===== config.mk =====
export PLATFORM = asap7
export DESIGN_NAME = dmem_arb
export DESIGN_NICKNAME = d
export VERILOG_FILES = /design/src/rtl/dmem_arb.sv
export SDC_FILE = /design/constraint.sdc
export NUM_CORES = 1
export LEC_CHECK = 0
export BUFFER_PORTS_ARGS = -buffer_cell BUFx2_ASAP7_75t_R
export CORE_ASPECT_RATIO = 2
export CORE_UTILIZATION = 38
export CORNER = WC
export CTS_CLUSTER_SIZE = 16
export DETAILED_ROUTE_END_ITERATION = 7
export GPL_TIMING_DRIVEN = 0
export PLACE_DENSITY = 0.89
export SYNTH_ARGS = -nofsm -noshare
export SYNTH_HDL_FRONTEND = slang
export SYNTH_SLANG_ARGS = --single-unit

===== constraint.sdc =====
# times in ps, capacitances in fF
create_clock -name clk -period 1210 [get_ports clk]
set_input_delay 121 -clock clk [delete_from_list [all_inputs] [get_ports clk]]
set_output_delay 121 -clock clk [all_outputs]
set_load 1 [all_outputs]

===== src/rtl/dmem_arb.sv =====
// rtl/dmem_arb.sv - two-port arbiter and access screen in front of the single-port data memory
module dmem_arb #(
    parameter int AW         = 11,
    parameter int STARVE_MAX = 4
) (
    input  logic          clk,
    input  logic          rst,
    input  logic          stall,
    input  logic          p0_valid,
    output logic          p0_ready,
    input  logic          p0_we,
    input  logic [1:0]    p0_size,
    input  logic [31:0]   p0_addr,
    input  logic [31:0]   p0_wdata,
    output logic          p0_rsp_valid,
    output logic          p0_rsp_err,
    output logic [31:0]   p0_rsp_rdata,
    input  logic          p1_valid,
    output logic          p1_ready,
    input  logic          p1_we,
    input  logic [1:0]    p1_size,
    input  logic [31:0]   p1_addr,
    input  logic [31:0]   p1_wdata,
    output logic          p1_rsp_valid,
    output logic          p1_rsp_err,
    output logic [31:0]   p1_rsp_rdata,
    output logic          mem_en,
    output logic          mem_we,
    output logic [1:0]    mem_size,
    output logic [AW-1:0] mem_addr,
    output logic [31:0]   mem_wdata,
    input  logic [31:0]   mem_rdata
);

    localparam logic [3:0] STARVE_LIM = 4'(STARVE_MAX);

    logic [3:0]  starve_cnt;
    logic        grant0;
    logic        grant1;
    logic        granted;
    logic        sel_we;
    logic [1:0]  sel_size;
    logic [31:0] sel_addr;
    logic [31:0] sel_wdata;
    logic        sel_err;
    logic        legal;
    logic        rsp0_q;
    logic        rsp1_q;
    logic        rsp_err_q;
    logic        rsp_load_q;
    logic [31:0] rsp_word;

    // Grant selection: fixed priority to the CPU, overridden once the loader has starved long enough
    always_comb begin
        grant0 = 1'b0;
        grant1 = 1'b0;
        if (!rst && !stall) begin
            if (p0_valid && p1_valid) begin
                if (starve_cnt == STARVE_LIM) begin
                    grant1 = 1'b1;
                end else begin
                    grant0 = 1'b1;
                end
            end else if (p0_valid) begin
                grant0 = 1'b1;
            end else if (p1_valid) begin
                grant1 = 1'b1;
            end
        end
    end

    // Steer the granted request and screen it for size, alignment and range errors
    always_comb begin
        sel_we    = grant1 ? p1_we    : p0_we;
        sel_size  = grant1 ? p1_size  : p0_size;
        sel_addr  = grant1 ? p1_addr  : p0_addr;
        sel_wdata = grant1 ? p1_wdata : p0_wdata;
        sel_err   = (sel_size == 2'b11)
                  || (sel_size == 2'b01 && sel_addr[0] != 1'b0)
                  || (sel_size == 2'b10 && sel_addr[1:0] != 2'b00)
                  || (sel_addr[31:AW] != '0);
        granted   = grant0 || grant1;
        legal     = granted && !sel_err;
    end

    // Memory command: driven only for a legal grant, otherwise all zero
    always_comb begin
        mem_en    = legal;
        mem_we    = legal && sel_we;
        mem_size  = legal ? sel_size : 2'b00;
        mem_addr  = legal ? sel_addr[AW-1:0] : '0;
        mem_wdata = legal ? sel_wdata : 32'h0;
        p0_ready  = grant0;
        p1_ready  = grant1;
    end

    // In-flight response bookkeeping: which port, error flag, and whether read data is due
    always_ff @(posedge clk) begin
        if (rst) begin
            rsp0_q     <= 1'b0;
            rsp1_q     <= 1'b0;
            rsp_err_q  <= 1'b0;
            rsp_load_q <= 1'b0;
        end else begin
            rsp0_q     <= grant0;
            rsp1_q     <= grant1;
            rsp_err_q  <= granted && sel_err;
            rsp_load_q <= legal && !sel_we;
        end
    end

    // Starvation counter: counts CPU wins while the loader is waiting, saturating at the limit
    always_ff @(posedge clk) begin
        if (rst) begin
            starve_cnt <= 4'd0;
        end else if (!p1_valid || grant1) begin
            starve_cnt <= 4'd0;
        end else if (grant0 && starve_cnt != STARVE_LIM) begin
            starve_cnt <= starve_cnt + 4'd1;
        end
    end

    // Response outputs; held at zero while reset is asserted so an in-flight response is dropped
    always_comb begin
        rsp_word     = rsp_load_q ? mem_rdata : 32'h0;
        p0_rsp_valid = rsp0_q && !rst;
        p1_rsp_valid = rsp1_q && !rst;
        p0_rsp_err   = p0_rsp_valid && rsp_err_q;
        p1_rsp_err   = p1_rsp_valid && rsp_err_q;
        p0_rsp_rdata = p0_rsp_valid ? rsp_word : 32'h0;
        p1_rsp_rdata = p1_rsp_valid ? rsp_word : 32'h0;
    end

endmodule

Yosys cells after proc, flatten, opt, wreduce, memory -nomap -nowiden

Index checks and enable logic that the tools add are counted.

Register bits after elaboration: 8
Input bits: 171
Output and inout bits: 117
Word-level logic and storage cells: 56

Add/sub/neg operators: 1
Eq/ne operators: 5
Multiplexer cells: 19
Reduce and logical (&&, ||, !) cells: 26

Operator list:

| operator                                                                 | count |
|---|---|
| 32-bit two-way mux                                                       | 6 |
| 21-bit nonzero test                                                      | 1 |
| 1-bit logical AND                                                        | 13 |
| 11-bit two-way mux                                                       | 1 |
| 1-bit two-way mux                                                        | 10 |
| 1-bit zero test                                                          | 5 |
| 1-bit logical OR                                                         | 5 |
| 4-bit by 1-bit adder with 4-bit output (second input constant)           | 1 |
| 2-bit equality test (second input constant)                              | 2 |
| 4-bit by 3-bit equality test with 1-bit output (second input constant)   | 1 |
| 2-bit two-way mux                                                        | 2 |
| 4-bit by 3-bit inequality test with 1-bit output (second input constant) | 1 |
| 2-bit by 1-bit equality test with 1-bit output (second input constant)   | 1 |
| 2-bit nonzero test                                                       | 1 |
| 2-bit OR reduction                                                       | 1 |

Logic depth before layout (Yosys ltp)

Gate-level depths: netlist (run 1).

Depth in word-level cells: 13
Depth in mapped cells: 11
Mapped depth without buffers: 7

Worst setup path after synthesis (run 1)

Ideal clock, no wire load.

Path type: input port to output port
Start point: input p1_addr[18]
End point: output mem_addr[0]
Arrival: 539.3 ps
Data required time: 1089.0 ps
Setup slack: 549.7 ps
Stages on the path: 8
Path buffers: 2
Cell sequence: OR4x1 > OR5x1 > OR5x1 > OR5x1 > AOI221x1 > BUFx6f > BUFx12f > AND2x4

Longest elaborated chain between the ends: 6

Ends and longest elaborated chain:

| item                | line | source |
|---|---|---|
| from (decl)         | 22   | `input logic [31:0] p1_addr,` |
| 32-bit two-way mux  | 76   | `sel_addr = grant1 ? p1_addr : p0_addr;` |
| 21-bit nonzero test | 81   | `\|\| (sel_addr[31:AW] != '0);` |
| 1-bit logical OR    | 81   |  |
| 1-bit zero test     | 83   | `legal = granted && !sel_err;` |
| 1-bit logical AND   | 83   |  |
| net mem_en          | 27   | `output logic mem_en,` |
| 11-bit two-way mux  | 91   | `mem_addr = legal ? sel_addr[AW-1:0] : '0;` |
| to (decl)           | 30   | `output logic [AW-1:0] mem_addr,` |

The timed path passes the listed nets, and every way through them passes these cells.

Worst setup path in the final report (run 1)

Start point: input p1_addr[18]
End point: output mem_addr[0]

Longest elaborated chain between the ends: 6

Ends and longest elaborated chain:

| item                | line |
|---|---|
| 32-bit two-way mux  | 76 |
| 21-bit nonzero test | 81 |
| 1-bit logical OR    | 81 |
| 1-bit zero test     | 83 |
| 1-bit logical AND   | 83 |
| 11-bit two-way mux  | 91 |

No other way between the ends.

==> results of run 1 <==
-- worst reg2reg max path, stage by stage (launching register included) --
cell,delay [ps]
DFFHQNx1,98
NAND2x1,34
OA31x2,49
OR2x2,31
BUFx2,43
INVx1,34
OR4x1,63
AOI221x1,47
BUFx6f,49
AND3x1,39
-- cell type report --
type / count / area share
multi-input combinational: 252 / 0.4447
clock buffer: 3 / 0.005825
tap: 90 / 0.04993
timing repair buffer: 286 / 0.3967
sequential: 8 / 0.04438
buffer: 30 / 0.05021
inverter: 10 / 0.008322
-- report_power, final --
part,internal [mW],leakage [nW],switching [mW],total (mW)
sequential,0.00633,20.8,0.000105,0.00646
combinational,0.00880,906,0.00477,0.0145
clock,0.00346,4.95,0.00197,0.00544
total,0.0186,932,0.00685,0.0264
-- flip-flops by register name, summed over array words and instances (netlist names) --
name,cells
starve_cnt,4
rsp0_q,1
rsp1_q,1
rsp_err_q,1
rsp_load_q,1
-- cells in the mapped netlist --
cell      instances
AND2x2           87
AND2x4            9
AND3x1           66
AND4x1            2
AO21x1           47
AO22x1            1
AOI21x1           1
AOI221x1          1
BUFx12f           2
BUFx2            27
BUFx6f            1
DFFHQNx1          8
INVx1            10
NAND2x1           5
NOR2x1            3
OA211x2           1
OA21x2            6
OA31x2            1
OR2x2             2
OR3x1             6
OR4x1             8
OR4x2             1
OR5x1             4
XOR2x2            1
-- metal layers --
| metal | part of all wire | global-route usage |
|---|---|---|
| M4 | 0.18 | 0.09734 |
| M3 | 0.47 | 0.2676 |
| M5 | 0.094 | 0.06723 |
| M2 | 0.26 | 0.1807 |
| M7 | 0 | 0 |
| M6 | 0 | 0 |
-- stage by stage --
| step | cell area [µm²] | std cells | utilization | total power, mW |
|---|---|---|---|---|
| global route | 52.56 | 679 | 0.7089 | 0.02727 |
| global placement | 52.25 | 676 | 0.7048 | 0.02081 |
| finish | 52.56 | 679 | 0.7089 | 0.02638 |
| floorplan | 28.78 | 300 | - | 0.01229 |
| CTS | 52.56 | 679 | 0.7089 | 0.02645 |
| detailed placement | 52.25 | 676 | 0.7048 | 0.02109 |
-- worst paths after layout --
path                            slack (ps)                          to  cells after the start
worst max-delay path                   475                 mem_addr[0]                     10
worst min-delay path                    95       rsp_load_q$_SDFF_PP0_                      3
worst max register to register         706       rsp_load_q$_SDFF_PP0_                      9
worst min register to register         111  starve_cnt[2]$_SDFFE_PP0P_                      2
-- logic make-up after synthesis --
kind of cell | count (synthesis) | share of synthesized area
flip-flops | 8 | 0.08105
AND/OR/NAND/NOR | 193 | 0.6150
buffers and inverters | 40 | 0.1069
AO/OA/AOI/OAI | 58 | 0.1915
XOR/XNOR | 1 | 0.005572
==> reports/summary.txt, run 1 <==
Power Density: 501.9 nW/µm²
critical path peak fanout: 10
Multi-input gate area: 23.37 µm²
I/O Buffers: 286
final period utilization: 0.6077
commonest non-fill, non-tap cell in the layout: BUFx2
final hold violation count: 0
Slowest Stage Delay on Critical Path: 80 ps
Rel. slew slack: 0.7058
reg-to-reg startpoint: starve_cnt[1]$_SDFFE_PP0P_
TritonCTS clock tree: built
synth warn: 1
Synth area leaders: AND2x2 26%, AND3x1 20%, AO21x1 14%
Area growth syn-to-layout: 82.62%
Root Driver: BUFx4
WL M2: 326 µm
GRT Total Usage: 0.1252
first-pass GRT wire length: 1.881 mm
Yosys cell types: 24
Startpoint Class: input pin
Initial DRC Count: 34
# setup viols final: 0
Setup Total Neg Slack: 0 ps
most frequent cells in the layout: 313 x BUFx2, 87 x AND2x2, 66 x AND3x1
DRT Wirelength: 1.240 mm
pre-CTS setup slack: 471.2 ps
die footprint: 116.6 µm²
Hold Crit Class: input pin to flip-flop
clk_skew: 1.773 ps
max_cap viols: 0
P_leak: 932.1 nW
Seq cells post-synth: 8
synthesized area: 28.78 µm²
pin count of the biggest net entering global routing: 11
Clock Sinks: 8
Placement Rows: 45
Post CTS Setup Buffer Count: 0
layout filler cell count: 445
Critical Path End Type: output pin
synthesized area per cell: 0.09594 µm²
Min Hold Slack: 94.60 ps
Top Family by Delay on Critical Path: simple AND/OR/NAND/NOR gates
vias per inst: 5.761
pin slew with the least headroom to its limit: 94.15 ps
Storage cell area: 2.333 µm²
Max Slew Vio Count: 0
dominant cell type by area after synthesis: AND2x2
Residual DRC: 0
hold_buf cts: 0
largest buffer count on any clock path: 2
die width: 8.153 µm
WP data arrival: 614 ps
Synth top area share: 0.2644
VDD IR max: 0.0002955 V
crit path cell chain: BUFx2 > OR4x1 > OR5x1 > OR5x1 > OR5x1 > AOI221x1 > BUFx6f > BUFx12f > AND2x4 > BUFx2
final worst-path setup slack: 474.7 ps
M3 routed WL: 577 µm
synthesized instance count: 300
Bufs and invs on worst path: 4
Syn Nets: 471
Tmin final: 735.3 ps
M4 WL: 220 µm
DR WL/cell: 1.826 µm
number of placed I/O pins: 288
Num CTS Buffers: 3
H-tree Lvls: 1
core area: 74.14 µm²
Peak Freq: 1.360 GHz
clock insertion delay at the later pin of the skew report: 65 ps
Post-CTS Resized: 0
Critical Path Most Common Cell: OR5x1
Req. time, crit path: 1089 ps
initial core utilization: 0.3882
CTS clk-pin slew, worst paths: 19 ps
sequential cell area fraction in the yosys report: 0.08105
vias in the first global route: 4070
grt total ovfl: 0
HP Start: p0_we
share of layout cells above drive strength 1: 0.7250
Ant. Diodes: 0
Pre-Repair DR Iteration Count: 4
CP Launch Point: p1_addr[18]
HPWL after detailed placement: 1.163 mm
status: finished, final reports clean
Slowest cell on crit path: OR5x1
RSZ-0062 raised after global routing: false
Final ANT Viol Nets: 0
DIE HEIGHT: 14.31 µm
nets@finish: 762
vias: 3912
gpl congestion: 0.6035
Crit Path Class: input pin to output pin
No activity file was read; power rests on OpenSTA's default activity.
==> inputs of run 2 (changes only) <==
--- a/config.mk
+++ b/config.mk
@@ -7,12 +7,12 @@
 export LEC_CHECK = 0
 export BUFFER_PORTS_ARGS = -buffer_cell BUFx2_ASAP7_75t_R
 export CORE_ASPECT_RATIO = 2
-export CORE_UTILIZATION = 38
+export CORE_UTILIZATION = 32
 export CORNER = WC
 export CTS_CLUSTER_SIZE = 16
 export DETAILED_ROUTE_END_ITERATION = 7
 export GPL_TIMING_DRIVEN = 0
-export PLACE_DENSITY = 0.89
+export PLACE_DENSITY = 0.8
 export SYNTH_ARGS = -nofsm -noshare
 export SYNTH_HDL_FRONTEND = slang
 export SYNTH_SLANG_ARGS = --single-unit
==> constraint.sdc (replaced) <==
# times in ps, capacitances in fF
create_clock -name clk -period 630 [get_ports clk]
set_input_delay 63 -clock clk [delete_from_list [all_inputs] [get_ports clk]]
set_output_delay 63 -clock clk [all_outputs]
set_load 1 [all_outputs]
==> reports/summary.txt, run 2 (same netlist as run 1, synthesis figures left out) <==
status: finished, final reports clean
Peak Freq: 1.616 GHz
I/O Buffers: 286 (unchanged)
commonest non-fill, non-tap cell in the layout: BUFx2
Placed Cells: 684 (+1.2%)
Bufs and invs on worst path: 4 (unchanged)
Num CTS Buffers: 3 (unchanged)
Req. time, crit path: 567 ps (-522 ps)
VDD IR max: 0.0004507 V (+52%)
Placement Rows: 49 (+8.9%)
WL M2: 319 µm (-2.1%)
Setup Total Neg Slack: 0 ps (unchanged)
final period utilization: 0.9820
hold_buf cts: 0 (unchanged)
DRT Wirelength: 1.252 mm (+0.97%)
Slowest Stage Delay on Critical Path: 81 ps (about the same)
die width: 8.705 µm (+6.8%)
critical path peak fanout: 10 (unchanged)
H-tree Lvls: 1 (unchanged)
DR WL/cell: 1.817 µm (-0.50%)
core area: 87.87 µm² (+19%)
Top Family by Delay on Critical Path: simple AND/OR/NAND/NOR gates
largest buffer count on any clock path: 2 (unchanged)
Comb power frac: 0.541 (-0.008)
vias in the first global route: 3969 (-2.5%)
Clock Sinks: 8 (unchanged)
grt total ovfl: 0 (unchanged)
CTS clk-pin slew, worst paths: 19 ps (about the same)
layout filler cell count: 552 (+24%)
switch share: 0.2649 (+0.005192)
Initial DRC Count: 41 (+21%)
Ant. Diodes: 0 (unchanged)
Power Density: 940.9 nW/µm² (+87%)
max_cap viols: 0 (unchanged)
clock share of power: 0.212 (+0.006)
die footprint: 134.1 µm² (+15%)
DIE HEIGHT: 15.41 µm (+7.7%)
number of placed I/O pins: 288 (unchanged)
Storage cell area: 2.333 µm² (unchanged)
Pint: 0.03579 mW (+92%)
vias per inst: 5.655 (-1.9%)
Critical Path Most Common Cell: OR5x1
Tmin final: 618.7 ps
HPWL after detailed placement: 1.166 mm (+0.23%)
Pre-Repair DR Iteration Count: 4 (unchanged)
Switch Pwr: 0.01324 mW (+93%)
GRT Total Usage: 0.1075 (-0.01768)
gpl congestion: 0.5785 (-4.1%)
Sequential Power Share: 0.247 (+0.002)
Hold Crit Class: input pin to flip-flop
WP data arrival: 556 ps (-59 ps)
Startpoint Class: input pin
Final ANT Viol Nets: 0 (unchanged)
# setup viols final: 0 (unchanged)
Residual DRC: 0 (unchanged)
Multi-input gate area: 23.46 µm² (+0.37%)
crit path cell chain: BUFx2 > OR4x1 > OR5x1 > OR5x1 > OR5x1 > AOI221x1 > BUFx6f > BUFx12f > AND2x4 > BUFx2
Area growth syn-to-layout: 84.55%
first-pass GRT wire length: 1.876 mm (-0.27%)
Root Driver: BUFx4
vias: 3896 (-0.41%)
largest register by flop count: starve_cnt
TritonCTS clock tree: built
final hold violation count: 0 (unchanged)
initial core utilization: 0.3275 (-0.06068)
M4 WL: 223 µm (+1.4%)
clk_skew: 1.885 ps (+0.1117 ps)
Crit Path Class: input pin to output pin
share of layout cells above drive strength 1: 0.7276 (+0.002623)
most frequent cells in the layout: 314 x BUFx2, 87 x AND2x2, 66 x AND3x1
pin slew with the least headroom to its limit: 94.50 ps (+0.3457 ps)
P_leak: 943.2 nW (+1.2%)
number of flip-flops in the largest register: 4 (unchanged)
Critical Path End Type: output pin
RSZ-0062 raised after global routing: false
clock insertion delay at the later pin of the skew report: 66 ps (about the same)
Final Non-Filler Cells: 689 (+1.5%)
Max Slew Vio Count: 0 (unchanged)
pin count of the biggest net entering global routing: 11 (unchanged)
nets@finish: 764 (+0.26%)
M3 routed WL: 596 µm (+3.3%)
Slowest cell on crit path: OR5x1
Rel. slew slack: 0.7047 (-0.001080)
-- run 2: cell count changes in the layout (fill, tap and decap cells not counted) --
cell and change:
INVx2 +1, OR2x2 -1, INVx1 -1, BUFx6f +1, BUFx2 +1, OR2x6 +1
-- run 2: final timing paths --
kind | start | end | slack (ps) | cells past startpoint
max reg2reg | starve_cnt[3]$_SDFFE_PP0P_ | rsp_load_q$_SDFF_PP0_ | 192 | 8
max | p1_addr[18] | mem_wdata[25] | 11 | 10
min reg2reg | starve_cnt[2]$_SDFFE_PP0P_ | starve_cnt[2]$_SDFFE_PP0P_ | 109 | 2
min | p0_we | rsp_load_q$_SDFF_PP0_ | 37 | 3
-- run 2: final cells by class --
| cell class | instances | share of cell area |
|---|---|---|
| Buffer | 29 | 0.04831 |
| Inverter | 10 | 0.008509 |
| Clock buffer | 3 | 0.005764 |
| Multi-Input combinational cell | 252 | 0.4417 |
| Timing Repair Buffer | 289 | 0.3980 |
| Tap cell | 98 | 0.05380 |
| Sequential cell | 8 | 0.04392 |
-- run 2: through the flow --
step / hold slack (ps) / cell area (µm²) / power [mW] / setup slack [ps] / utilization
4_1_cts: 38.65 / 53.03 / 0.04997 / 8.232 / 0.6035
2_1_floorplan: 78.97 / 28.78 / 0.02313 / 85.73 / -
3_5_place_dp: 106.7 / 52.49 / 0.03961 / 8.392 / 0.5973
3_3_place_gp: 105.6 / 52.49 / 0.03908 / 10.14 / 0.5973
5_1_grt: 39.71 / 53.11 / 0.05167 / 0.2703 / 0.6044
6_report: 37.37 / 53.11 / 0.04998 / 11.31 / 0.6044
-- run 2: worst reg2reg max path: stages (launching register included) --
cell and delay (ps):
DFFHQNx1 87, NAND2x1 31, OA31x2 49, OR2x6 41, INVx2 19, OR4x1 57
AOI221x1 48, BUFx6f 48, AND3x1 38
-- run 2: timing repair --
action / in CTS / in global routing
gates resized for setup: 1 / 1
setup buffers: 3 / 0
cloned: 0 / 0
setup endpoints to repair: 47 / 16
-- run 2: power groups by stage --
stage,Clock [mW],Combinational [mW],Sequential [mW]
after floorplan,0,0.0104,0.0127
final,0.0106,0.0270,0.0123
after CTS,0.0106,0.0270,0.0123
after global routing,0.0112,0.0282,0.0123
after detailed placement,0,0.0269,0.0128
after global placement,0,0.0263,0.0127
-- run 2: per-layer routing --
metal,share of wire,up-vias,global-route usage
M1,-,1611,-
M2,0.25,1788,0.1535
M3,0.48,380,0.2310
M4,0.18,117,0.08194
M5,0.089,0,0.05936
M6,0,0,0
M7,0,-,0
